===== config.mk =====
export PLATFORM = asap7
export DESIGN_NAME = fp_mult_seq_ctrl
export DESIGN_NICKNAME = d
export VERILOG_FILES = /design/src/rtl/fp_mult_seq_ctrl.sv
export SDC_FILE = /design/constraint.sdc
export NUM_CORES = 1
export LEC_CHECK = 0
export ABC_CLOCK_PERIOD_IN_PS = 420
export BUFFER_PORTS_ARGS = -buffer_cell BUFx2_ASAP7_75t_R
export CELL_PAD_IN_SITES_DETAIL_PLACEMENT = 1
export CELL_PAD_IN_SITES_GLOBAL_PLACEMENT = 2
export CORE_ASPECT_RATIO = 0.6
export CORE_MARGIN = 1
export CORE_UTILIZATION = 43
export CORNER = BC
export CTS_CLUSTER_SIZE = 16
export DETAILED_ROUTE_END_ITERATION = 6
export PLACE_DENSITY_LB_ADDON = 0.1
export SYNTH_ARGS = -nofsm -noshare
export SYNTH_HDL_FRONTEND = slang
export SYNTH_SLANG_ARGS = --single-unit

===== constraint.sdc =====
# times in ps, capacitances in fF
create_clock -name clk -period 420 [get_ports clk]
set_input_delay 42 -clock clk [delete_from_list [all_inputs] [get_ports clk]]
set_output_delay 42 -clock clk [all_outputs]
set_load 3 [all_outputs]

===== src/rtl/fp_mult_seq_ctrl.sv =====
// fp_mult_seq_ctrl: sequential IEEE-754 multiplier controller.
// Accepts one operand pair (valid/ready), resolves special operands in one
// cycle, otherwise runs an iterative shift-add mantissa loop, normalises with
// truncation and holds the packed result until the consumer takes it.
// Optional build macro: FP_MULT_SEQ_CTRL_RADIX4_EN (two multiplier bits per
// MUL cycle; results are bit-identical to the default radix-2 build).
// Handshake: a transfer happens on a rising edge where valid & ready are both
// high; valid is held with stable data until that edge, ready may change freely.
module fp_mult_seq_ctrl #(
   parameter int WIDTH  = 32,
   parameter int EXP_W  = 8,
   parameter int MANT_W = 23
) (
   input  logic             clk,
   input  logic             rst,
   input  logic             in_valid,
   output logic             in_ready,
   input  logic [WIDTH-1:0] op1,
   input  logic [WIDTH-1:0] op2,
   output logic             out_valid,
   input  logic             out_ready,
   output logic [WIDTH-1:0] result,
   output logic [2:0]       flags,
   output logic [1:0]       state_dbg
);

   localparam int M1 = MANT_W + 1;
`ifdef FP_MULT_SEQ_CTRL_RADIX4_EN
   localparam int B = 2;
`else
   localparam int B = 1;
`endif
   localparam int NIT = (M1 + B - 1) / B;   // MUL iterations
   localparam int MW  = B * NIT;            // multiplier register, zero padded
   localparam int AW  = M1 + MW;            // accumulator width
   localparam int PW  = 2 * M1;             // meaningful product width
   localparam int CW  = $clog2(NIT) + 1;
   localparam logic [EXP_W+1:0] BIAS = (EXP_W+2)'((1 << (EXP_W - 1)) - 1);
   localparam logic [WIDTH-1:0] QNAN = {1'b0, {EXP_W{1'b1}}, 1'b1, {(MANT_W-1){1'b0}}};

   typedef enum logic [1:0] {IDLE = 2'd0, MUL = 2'd1, NORM = 2'd2, DONE = 2'd3} state_t;

   state_t             state_q, state_d;
   logic [CW-1:0]      cnt_q, cnt_d;
   logic [M1-1:0]      mcand_q, mcand_d;
   logic [MW-1:0]      mplier_q, mplier_d;
   logic [AW-1:0]      acc_q, acc_d;
   logic [EXP_W+1:0]   exp_q, exp_d;
   logic               sign_q, sign_d;
   logic [WIDTH-1:0]   result_q, result_d;
   logic [2:0]         flags_q, flags_d;
`ifdef FP_MULT_SEQ_CTRL_RADIX4_EN
   logic [M1+1:0]      mcand3_q, mcand3_d;
`endif

   // Operand fields and classification (denormals count as zero)
   logic [EXP_W-1:0]  e1, e2;
   logic [MANT_W-1:0] m1, m2;
   logic nan1, nan2, inf1, inf2, zero1, zero2, inv;
   assign e1    = op1[WIDTH-2 -: EXP_W];
   assign e2    = op2[WIDTH-2 -: EXP_W];
   assign m1    = op1[MANT_W-1:0];
   assign m2    = op2[MANT_W-1:0];
   assign nan1  = (&e1) & (|m1);
   assign nan2  = (&e2) & (|m2);
   assign inf1  = (&e1) & ~(|m1);
   assign inf2  = (&e2) & ~(|m2);
   assign zero1 = ~(|e1);
   assign zero2 = ~(|e2);
   assign inv   = (zero1 & inf2) | (inf1 & zero2);

   // One shift-add step: add the selected multiple to the upper half, shift right by B
   logic [M1+B-1:0] addend, sum;
`ifdef FP_MULT_SEQ_CTRL_RADIX4_EN
   always_comb begin
      case (mplier_q[1:0])
         2'd0:    addend = '0;
         2'd1:    addend = {2'b00, mcand_q};
         2'd2:    addend = {1'b0, mcand_q, 1'b0};
         default: addend = mcand3_q;
      endcase
   end
`else
   assign addend = mplier_q[0] ? {1'b0, mcand_q} : '0;
`endif
   assign sum = {{B{1'b0}}, acc_q[AW-1:MW]} + addend;

   // Normalisation: product MSB selects the extraction window and exponent bump
   logic               msb;
   logic [EXP_W+1:0]   e_adj;
   logic [MANT_W-1:0]  mant;
   logic               ovf, unf;
   assign msb   = acc_q[PW-1];
   assign e_adj = exp_q + {{(EXP_W+1){1'b0}}, msb};
   assign mant  = msb ? acc_q[PW-2 -: MANT_W] : acc_q[PW-3 -: MANT_W];
   assign ovf   = ~e_adj[EXP_W+1] & (e_adj[EXP_W:0] >= {1'b0, {EXP_W{1'b1}}});
   assign unf   = e_adj[EXP_W+1] | (e_adj == '0);

   // State register and datapath registers
   always_ff @(posedge clk or posedge rst) begin
      if (rst) begin
         state_q  <= IDLE;
         cnt_q    <= '0;
         mcand_q  <= '0;
         mplier_q <= '0;
         acc_q    <= '0;
         exp_q    <= '0;
         sign_q   <= 1'b0;
         result_q <= '0;
         flags_q  <= '0;
`ifdef FP_MULT_SEQ_CTRL_RADIX4_EN
         mcand3_q <= '0;
`endif
      end else begin
         state_q  <= state_d;
         cnt_q    <= cnt_d;
         mcand_q  <= mcand_d;
         mplier_q <= mplier_d;
         acc_q    <= acc_d;
         exp_q    <= exp_d;
         sign_q   <= sign_d;
         result_q <= result_d;
         flags_q  <= flags_d;
`ifdef FP_MULT_SEQ_CTRL_RADIX4_EN
         mcand3_q <= mcand3_d;
`endif
      end
   end

   // Next-state and datapath update
   always_comb begin
      state_d  = state_q;
      cnt_d    = cnt_q;
      mcand_d  = mcand_q;
      mplier_d = mplier_q;
      acc_d    = acc_q;
      exp_d    = exp_q;
      sign_d   = sign_q;
      result_d = result_q;
      flags_d  = flags_q;
`ifdef FP_MULT_SEQ_CTRL_RADIX4_EN
      mcand3_d = mcand3_q;
`endif
      case (state_q)
         IDLE: begin
            if (in_valid) begin
               sign_d   = op1[WIDTH-1] ^ op2[WIDTH-1];
               mcand_d  = {1'b1, m1};
               mplier_d = MW'({1'b1, m2});
               acc_d    = '0;
               cnt_d    = '0;
               exp_d    = {2'b00, e1} + {2'b00, e2} - BIAS;
`ifdef FP_MULT_SEQ_CTRL_RADIX4_EN
               mcand3_d = {2'b00, 1'b1, m1} + {1'b0, 1'b1, m1, 1'b0};
`endif
               flags_d  = '0;
               state_d  = DONE;
               if (inv) begin
                  result_d = QNAN;
                  flags_d  = 3'b100;
               end else if (nan1 | nan2) begin
                  result_d = QNAN;
               end else if (inf1 | inf2) begin
                  result_d = {op1[WIDTH-1] ^ op2[WIDTH-1], {EXP_W{1'b1}}, {MANT_W{1'b0}}};
               end else if (zero1 | zero2) begin
                  result_d = {op1[WIDTH-1] ^ op2[WIDTH-1], {(WIDTH-1){1'b0}}};
               end else begin
                  state_d  = MUL;
               end
            end
         end
         MUL: begin
            acc_d    = {sum, acc_q[MW-1:B]};
            mplier_d = mplier_q >> B;
            cnt_d    = cnt_q + CW'(1);
            if (cnt_q == CW'(NIT - 1)) state_d = NORM;
         end
         NORM: begin
            if (ovf) begin
               result_d = {sign_q, {EXP_W{1'b1}}, {MANT_W{1'b0}}};
               flags_d  = 3'b010;
            end else if (unf) begin
               result_d = {sign_q, {(WIDTH-1){1'b0}}};
               flags_d  = 3'b001;
            end else begin
               result_d = {sign_q, e_adj[EXP_W-1:0], mant};
               flags_d  = 3'b000;
            end
            state_d = DONE;
         end
         default: begin
            if (out_ready) state_d = IDLE;
         end
      endcase
   end

   assign in_ready  = (state_q == IDLE) & ~rst;
   assign out_valid = (state_q == DONE);
   assign result    = result_q;
   assign flags     = flags_q;
   assign state_dbg = state_q;

endmodule


==> impl_metrics.toml, run 1 <==
[run_status]
status = "finished clean"

[routing]
via_per_inst = 7.951
m2_length_um = 1415
first_pass_iters = 4
top_layer = "M5"
drt-total-wl_um = 3118
num_vias = 9748
dr_wl_m4_um = 233
wl_per_cell_um = 2.543
dr.first_iter.drc_count = 332
ant_nets = 0
drc = 0
wl_m3_um = 1376

[cells_and_area]
nets = 1189
area_growth_syn_to_layout_pct = 15.90
antennaDiodeCount = 0
layout_common_cells = "DFFASRHQNx1 (127), TIEHIx1 (127), BUFx2 (125), NAND2x1 (109), INVx1 (78)"
num-fill-cells = 1949
layout-drive-gt1-share_pct = 31.77

[hold_path]
min_path_cells = 2
hold_path_end = "mcand_q[16]$_DFFE_PP0P_"
min_from = "op1[16]"
hp-class = "primary input to flip-flop"

[place]
numPortBuffers = 106
dp_hpwl_um = 2280
gp_congestion = 0.5740
preCtsSetupSlack_ps = 90.72

[power]
p_per_area_nw_per_um2 = 26540
power.leakage_nw = 77.16
peakVddDrop_v = 0.009859

[setup_path]
cp_max_fo = 32
ff2ff_path_depth = 5
path_class = "flip-flop to flip-flop"
reg2reg_to = "result[18]$_DFFE_PP0P_"
startpoint_type = "flip-flop"
crit_family = "simple AND/OR/NAND/NOR gates"
cp.arrival_ps = 362
crit_required_ps = 463
critical_path_buf_inv_count = 1
endpoint_kind = "flip-flop"
timing.rr.start = "state_dbg[1]$_DFFE_PP0P_"
crit_slowest_cell = "NAND2x1"
critPathMostFrequentCell = "NAND2x1"
cpPeakStageDelay_ps = 95
crit_chain = "NAND2x1 > INVx1 > NAND2x1 > NAND2x1 > AO32x1"
r2r_slack_ps = 100

[clock_tree]
clock_latency_ps = 63
cts_setup_buffers = 0
cts_tree = "done"
htreeDepth = 4
cts_buffer_depth = 2
cts.clk_slew.worst_paths_ps = 10
clock_sinks = 127
numCtsBuffers = 17
root_buffer = "BUFx8"

[floorplanning]
io_pins = 107
num_rows = 48
core_area_um2 = 286.2
start_util_pct = 44.18
die_y_um = 15.28
dieWidth_um = 24.14
die_area_um2 = 369.0

[sta]
setup_violations = 0
hold_violations = 0
tns_ps = 0
drv_slew = 0
worstMarginPinSlew_ps = 217.7
fin_crit_ps = 319.9
slew_headroom_pct = 31.98
period_share_pct = 76.16
rsz0062_at_grt = "no"
finClkSkew_ps = 8.545
max_freq_mhz = 3126
setup_slack_ps = 100.1

[global_route]
first_global_vias = 8866
grt_use_total_pct = 10.45
gr-total-overflow = 0
grt_pass1_wl_um = 4802
grt_max_degree = 70

[synth]
avgSynthCellArea_um2 = 0.1387
async_flop_share_pct = 100.0
synth_area_um2 = 126.5
syn_inst = 912
ys_seq_elements = 127
yosys_warnings = 1
synth_cell_type_count = 38
yosysSeqAreaShare_pct = 38.07
synth_ff_type = "DFFASRHQNx1"

[job]
cap_viol_max_count = 0
[flip-flops by register name, indices dropped and copies added, names as in the netlist]
name and flops:
acc_q 25, cnt_q 6, exp_q 10, flags 3, mcand_q 24, mplier_q 24, result 32, sign_q 1
state_dbg 2
[worst max-delay path by stage]
stage	startpoint	end	slack [ps]	cells past startpoint
5_1_grt	state_dbg[1]$_DFFE_PP0P_	result[17]$_DFFE_PP0P_	91	5
2_1_floorplan	op1[23]	exp_q[8]$_DFFE_PP0P_	118	13
6_report	state_dbg[1]$_DFFE_PP0P_	result[18]$_DFFE_PP0P_	100	5
3_5_place_dp	op1[23]	exp_q[8]$_DFFE_PP0P_	91	14
3_3_place_gp	op1[23]	exp_q[8]$_DFFE_PP0P_	93	14
4_1_cts	state_dbg[1]$_DFFE_PP0P_	result[18]$_DFFE_PP0P_	109	5
[metrics by stage]
stage	utilization, %	cells	hold slack [ps]	total power, mW	instance area [µm²]
global placement	48.13	1175	37.66	3.171	137.8
floorplan	-	1038	36.43	2.942	132.0
detailed placement	48.13	1175	38.04	3.185	137.8
global route	51.21	1226	0.2432	4.031	146.6
finish	51.21	1226	3.081	3.890	146.6
CTS	51.18	1225	0.02489	3.898	146.5
[worst register-to-register path, stage delays in order, from the launching register on]
cell	delay [ps]
DFFASRHQNx1	75
NAND2x1	36
INVx1	22
NAND2x1	17
NAND2x1	96
AO32x1	53
[cell type report]
type                            count  area [µm²]  area share [%]
Clock buffer                       23       6.590           4.496
Clock inverter                      9      0.8311          0.5670
Inverter                           80       3.558           2.427
Multi-Input combinational cell    630       69.02           47.09
Sequential cell                   127       48.14           32.85
Tap cell                           96       2.799           1.910
Tie cell                          127       5.555           3.790
Timing Repair Buffer              134       10.07           6.874
[report_power, final]
part	switching [mW]	total (mW)	internal [mW]	leakage, nW
combinational	1.07	2.09	1.03	55.3
clock	0.240	0.702	0.462	7.22
sequential	0.324	1.09	0.768	14.7
[cell usage after synthesis, drive strengths merged (14+ instances only)]
cell       number  share of area [%]
DFFASRHQN     127                 38
NAND2         110                7.6
INV            80                2.8
BUF            74                4.6
OA21           45                3.6
AO21           44                3.0
AND2           37                2.6
AO32           35                3.2
NOR2           35                2.4
OR3            35                2.4
OA211          32                3.0
AOI21          30                2.8
XNOR2          27                3.4
OAI21          25                2.3
AND4           22                1.8
OAI22          21                2.4
AND3           20                1.4
OR4            16                1.3
OR2            14               0.97
[routing by layer]
layer  vias to the layer above  GRT usage [%]
M6                           0              0
M7                           -              0
M4                          96          2.946
M1                        3483              -
M3                         488          18.75
M5                           0          2.439
M2                        5681          27.22
[repair_timing]
action	in CTS	in global routing
endpoints found under the hold margin	18	1
gates resized for setup	0	0
hold buffers	18	1
[logic make-up after synthesis]
logic type	after synthesis	share of synthesized area (%)
simple gates	302	21.84
compound gates	272	25.73
buf+inv	154	7.367
flops	127	38.07
xor+xnor	40	5.073
fa+ha+maj	16	1.891
other cells	1	0.03459
No activity file was read; power rests on OpenSTA's default activity.
==> run 2: changes to the inputs <==
Settings changed: ABC_AREA set to 1, ABC_CLOCK_PERIOD_IN_PS 420 to 275, CORE_UTILIZATION 43 to 36.
Clock period 420 ps to 275 ps, I/O delays scaled along.
==> run 2 against run 1 <==
Via count up 5.0%. Utilization is 6.8 points lower. Wire length is 9.6% higher. Design area up 13%. Clock power is 54% higher. Clock skew is 2.1 ps lower. Critical endpoint is now acc_q[35]$_DFFE_PP0P_.
==> impl_metrics.toml, run 2 <==
[setup_path]
cp.arrival_ps = 309
endpoint_kind = "flip-flop"
reg2reg_to = "acc_q[35]$_DFFE_PP0P_"
crit_required_ps = 317
timing.rr.start = "mplier_q[0]$_DFFE_PP0P_"
startpoint_type = "flip-flop"
ff2ff_path_depth = 9
r2r_slack_ps = 8
path_class = "flip-flop to flip-flop"
cp_max_fo = 33
cp-startpoint = "mplier_q[0]$_DFFE_PP0P_"
crit_path_end = "acc_q[35]$_DFFE_PP0P_"

[global_route]
gr-usage-m4_pct = 2.905
grtUsagem3_pct = 13.69
busiest_layer = "M2"
grt_use_total_pct = 9.209
gr-total-overflow = 0
grt_pass1_wl_um = 5217
first_global_vias = 9295
grt_use_m2_pct = 27.19
grt_max_degree = 119

[clock_tree]
root_buffer = "BUFx8"
cts_setup_buffers = 0
numCtsBuffers = 17
cts_tree = "done"
htreeDepth = 4
clock_latency_ps = 61
cts.clk_slew.worst_paths_ps = 10
clock_sinks = 127
cts_buffer_depth = 2

[sta]
setup_violations = 0
tns_ps = 0
drv_slew = 0
max_freq_mhz = 3749
hold_violations = 0
period_share_pct = 97.00
fin_crit_ps = 266.8
rsz0062_at_grt = "no"
slew_headroom_pct = 29.08
worstMarginPinSlew_ps = 226.9
finClkSkew_ps = 6.396
whs_ps = 3.135

[power]
p_total_mw = 5.612
p_per_area_nw_per_um2 = 34000
power.leakage_nw = 88.12
peakVddDrop_v = 0.009073

[run_status]
status = "finished clean"

[cells_and_area]
layout-drive-gt1-share_pct = 28.12
largest_register_ffs = 32
fin_area_um2 = 165.0
num-fill-cells = 2474
area_growth_syn_to_layout_pct = 21.64
nets = 1453
layout_common_cells = "BUFx2 (204), NOR2x1 (153), INVx1 (140), NAND2x1 (135)"
final_common_cell = "BUFx2"
antennaDiodeCount = 0

[synth]
ys_top_cells_by_count = "NOR2x1 (154), INVx1 (141), NAND2x1 (135), DFFASRHQNx1 (127), AO21x1 (112)"
avgSynthCellArea_um2 = 0.1286
ys_seq_elements = 127
synth_area_leaders = "DFFASRHQNx1 (35%), NOR2x1 (9.9%), NAND2x1 (8.7%)"
syn_inst = 1055
yosys.cell_count.top_type = "NOR2x1"
synth_area_um2 = 135.7
synth_cell_type_count = 40
async_flop_share_pct = 100.0
yosys_warnings = 1
synth_ff_type = "DFFASRHQNx1"
synth_area_leader_cell = "DFFASRHQNx1"
netlist.area_leader.share_pct = 35.48
yosysSeqAreaShare_pct = 35.48

[floorplanning]
num_rows = 55
die_y_um = 17.04
core_area_um2 = 371.3
die_area_um2 = 461.1
io_pins = 107
start_util_pct = 36.54
dieWidth_um = 27.06

[place]
dp_hpwl_um = 2620
gp_congestion = 0.5678
dpl_cell_area_um2 = 150.8
numPortBuffers = 106

[routing]
via_per_inst = 6.805
wl_per_cell_um = 2.273
drt-total-wl_um = 3418
num_vias = 10240
drc = 0
dr.first_iter.drc_count = 224
ant_nets = 0
first_pass_iters = 4

[job]
cap_viol_max_count = 0

[hold_path]
hp-class = "primary input to flip-flop"
==> run 2: what timing repair did <==
action	in CTS	in global routing
hold buffers	95	0
endpoints found under the hold margin	58	0
setup endpoints to repair	0	3
gates resized for setup	0	1
==> run 2: cell families (layout without fill, tap and decap cells) <==
kind of cell / after synthesis / count (layout) / synth area share, %
buf+inv: 184 / 397 / 7.458
compound gates: 302 / 302 / 24.01
simple gates: 386 / 386 / 26.40
other cells: 1 / 127 / 0.03224
xor+xnor: 50 / 50 / 5.921
fa+ha+maj: 5 / 5 / 0.6985
flops: 127 / 127 / 35.48
==> run 2: area by class of cell <==
| type | instances | area [µm²] | area share (%) |
|---|---|---|---|
| Inverter | 142 | 6.255 | 3.790 |
| Timing Repair Buffer | 223 | 17.01 | 10.31 |
| Tie cell | 127 | 5.555 | 3.366 |
| Clock inverter | 6 | 0.4957 | 0.3004 |
| Clock buffer | 26 | 6.926 | 4.196 |
| Sequential cell | 127 | 48.14 | 29.17 |
| Multi-Input combinational cell | 743 | 77.45 | 46.93 |
| Tap cell | 110 | 3.208 | 1.943 |
==> run 2: metal layers <==
metal | part of all wire, % | wire, µm
M2 | 53 | 1815
M3 | 37 | 1256
M4 | 8.0 | 272
M5 | 2.2 | 74
M6 | 0 | 0
M7 | 0 | 0
==> run 2: worst min-delay path by stage <==
stage                    startpoint                       to  slack (ps)  cells after the start
2_1_floorplan                op1[4]   mcand_q[4]$_DFFE_PP0P_          30                      1
3_5_place_dp   cnt_q[5]$_DFFE_PP0P_     cnt_q[5]$_DFFE_PP0P_          38                      1
5_1_grt                     op1[31]       sign_q$_DFFE_PP0P_           1                      3
3_3_place_gp   cnt_q[5]$_DFFE_PP0P_     cnt_q[5]$_DFFE_PP0P_          38                      1
4_1_cts                     op2[30]     exp_q[8]$_DFFE_PP0P_         0.2                      4
6_report                     op2[0]  mplier_q[0]$_DFFE_PP0P_           3                      3
==> run 2: per-stage QoR <==
| step | worst slack (ps) | util (%) | instances |
|---|---|---|---|
| global route | 1.723 | 44.45 | 1504 |
| CTS | 3.290 | 44.47 | 1505 |
| finish | 8.247 | 44.45 | 1504 |
| floorplan | 31.57 | - | 1181 |
| global placement | 12.02 | 40.60 | 1378 |
| detailed placement | 8.706 | 40.60 | 1378 |
==> run 2: worst max-delay path, stage by stage, from the launching register on <==
cell         delay [ps]
DFFASRHQNx1          40
BUFx8                33
NOR2x1               26
XOR2x2               31
NAND2x1              19
NOR2x1               22
NAND3x1              19
NAND2x1              12
XOR2x2               25
AO22x2               15
==> run 2: power breakdown <==
group / switching, mW / internal, mW / total, mW
sequential: 0.291 / 1.10 / 1.39
clock: 0.353 / 0.725 / 1.08
combinational: 1.79 / 1.36 / 3.15
total: 2.43 / 3.18 / 5.61
==> run 3: changes to the inputs <==
Settings changed: CTS_BUF_LIST set to BUFx8_ASAP7_75t_R.
==> run 3 against run 2 <==
Wire length decreased by 2.2%. First-iteration DRC count increased by 17%. Largest power group unchanged. Highest routed layer unchanged. Register-to-register slack improved by 4 ps.
==> impl_metrics.toml, run 3 (synthesis gave the netlist of run 2 again) <==
[sta]
fin_crit_ps = 262.6
tns_ps = 0
slew_headroom_pct = 29.96
finClkSkew_ps = 4.625
whs_ps = 3.527
setup_violations = 0
period_share_pct = 95.50
max_freq_mhz = 3808
drv_slew = 0
hold_violations = 0
worstMarginPinSlew_ps = 224.1
rsz0062_at_grt = "no"

[place]
dp_hpwl_um = 2620
numPortBuffers = 106
gp_congestion = 0.5678

[cells_and_area]
nets = 1391
regArea_um2 = 48.14
antennaDiodeCount = 0
final_common_cell = "NOR2x1"
largest_register_ffs = 32
area_growth_syn_to_layout_pct = 15.75
num-fill-cells = 2435
multiInputGateArea_um2 = 77.45
layout_common_cells = "NOR2x1 (153), INVx1 (143), BUFx2 (139), NAND2x1 (135)"
layout-drive-gt1-share_pct = 24.55

[clock_tree]
cts.clk_slew.worst_paths_ps = 14
root_buffer = "BUFx8"
clock_latency_ps = 51
cts_buffer_depth = 2
cts_tree = "done"
numCtsBuffers = 17
htreeDepth = 4
clock_sinks = 127

[floorplanning]
core_area_um2 = 371.3
start_util_pct = 36.54
io_pins = 107
die_y_um = 17.04
dieWidth_um = 27.06
die_area_um2 = 461.1
num_rows = 55

[routing]
via_per_inst = 6.922
first_pass_iters = 4
dr.first_iter.drc_count = 262
drt-total-wl_um = 3344
ant_nets = 0
wl_m3_um = 1206
num_vias = 9981
dr_wl_m4_um = 265
m2_length_um = 1802
drc = 0
wl_per_cell_um = 2.319

[setup_path]
cp_max_fo = 33
startpoint_type = "flip-flop"
path_class = "flip-flop to flip-flop"
endpoint_kind = "flip-flop"
cp.arrival_ps = 296
crit_required_ps = 308

[power]
swShare_pct = 46.56
p_int_mw = 2.699
p_per_area_nw_per_um2 = 32160
peakVddDrop_v = 0.006875
p_clk_share_pct = 11.8
seq_power_share_pct = 27.4
power.leakage_nw = 81.42
p_comb_share_pct = 60.8
p_total_mw = 5.050
p_switching_mw = 2.352

[global_route]
grt_max_degree = 119
first_global_vias = 8892
gr-usage-m4_pct = 2.830
grt_use_total_pct = 8.985
grt_use_m2_pct = 27.04
grtUsagem3_pct = 12.94
grt_pass1_wl_um = 5077
gr-total-overflow = 0
busiest_layer = "M2"

[job]
cap_viol_max_count = 0

[hold_path]
hp-class = "primary input to flip-flop"

[run_status]
status = "finished clean"
==> run 3: changes by cell type in the layout (fill, tap and decap cells not counted), sizes merged <==
| cell | change |
|---|---|
| INV | +9 |
| BUF | -71 |
==> run 3: cell type report <==
cell class / instances / share of cell area (%)
timing repair buffer: 161 / 7.956
multi-input combinational: 743 / 49.31
sequential: 127 / 30.65
clock inverter: 15 / 0.6220
inverter: 142 / 3.983
tap: 110 / 2.042
clock buffer: 17 / 1.894
tie: 127 / 3.537
==> run 3: worst paths after layout <==
| check | startpoint | endpoint | slack (ps) | cells past startpoint |
|---|---|---|---|---|
| worst max-delay path | mplier_q[0]$_DFFE_PP0P_ | acc_q[35]$_DFFE_PP0P_ | 12 | 9 |
| worst min-delay path | op1[16] | mcand_q[16]$_DFFE_PP0P_ | 4 | 3 |
| worst max register to register | mplier_q[0]$_DFFE_PP0P_ | acc_q[35]$_DFFE_PP0P_ | 12 | 9 |
| worst min register to register | cnt_q[5]$_DFFE_PP0P_ | cnt_q[5]$_DFFE_PP0P_ | 38 | 1 |
| max in group asynchronous | rst | acc_q[40]$_DFFE_PP0P_ | 155 | 5 |
| min in group asynchronous | rst | result[25]$_DFFE_PP0P_ | 4 | 4 |
==> run 3: critical path: stages, from the launching register on <==
cell	delay (ps)
DFFASRHQNx1	40
BUFx8	32
NOR2x1	25
XOR2x2	31
NAND2x1	19
NOR2x1	21
NAND3x1	19
NAND2x1	12
XOR2x2	25
AO22x2	15
==> run 3: repair_timing <==
item / CTS / global route
setup endpoints to repair: 0 / 2
hold buffers: 33 / 0
setup buffers: 0 / 0
resized for setup: 0 / 1
hold endpoints to repair: 33 / 0
==> run 3: routing by layer <==
| metal | part of all wire, % | vias up |
|---|---|---|
| M1 | - | 3815 |
| M2 | 54 | 5657 |
| M3 | 36 | 435 |
| M4 | 7.9 | 74 |
| M5 | 2.1 | 0 |
| M6 | 0 | 0 |
| M7 | 0 | - |
==> run 3: metrics by stage <==
step	setup slack, ps	cells	util (%)	area (µm²)
floorplan	31.57	1181	-	141.2
global placement	12.02	1378	40.60	150.8
detailed placement	8.706	1378	40.60	150.8
CTS	5.820	1443	42.32	157.1
global route	3.583	1442	42.30	157.1
finish	12.36	1442	42.30	157.1
==> run 3: power by group through the flow <==
stage / Sequential [mW] / Combinational [mW] / Clock (mW)
2_1_floorplan: 1.35 / 2.71 / 0
3_3_place_gp: 1.40 / 3.05 / 0
3_5_place_dp: 1.40 / 3.06 / 0
4_1_cts: 1.39 / 3.08 / 0.607
5_1_grt: 1.40 / 3.22 / 0.628
6_report: 1.38 / 3.07 / 0.596
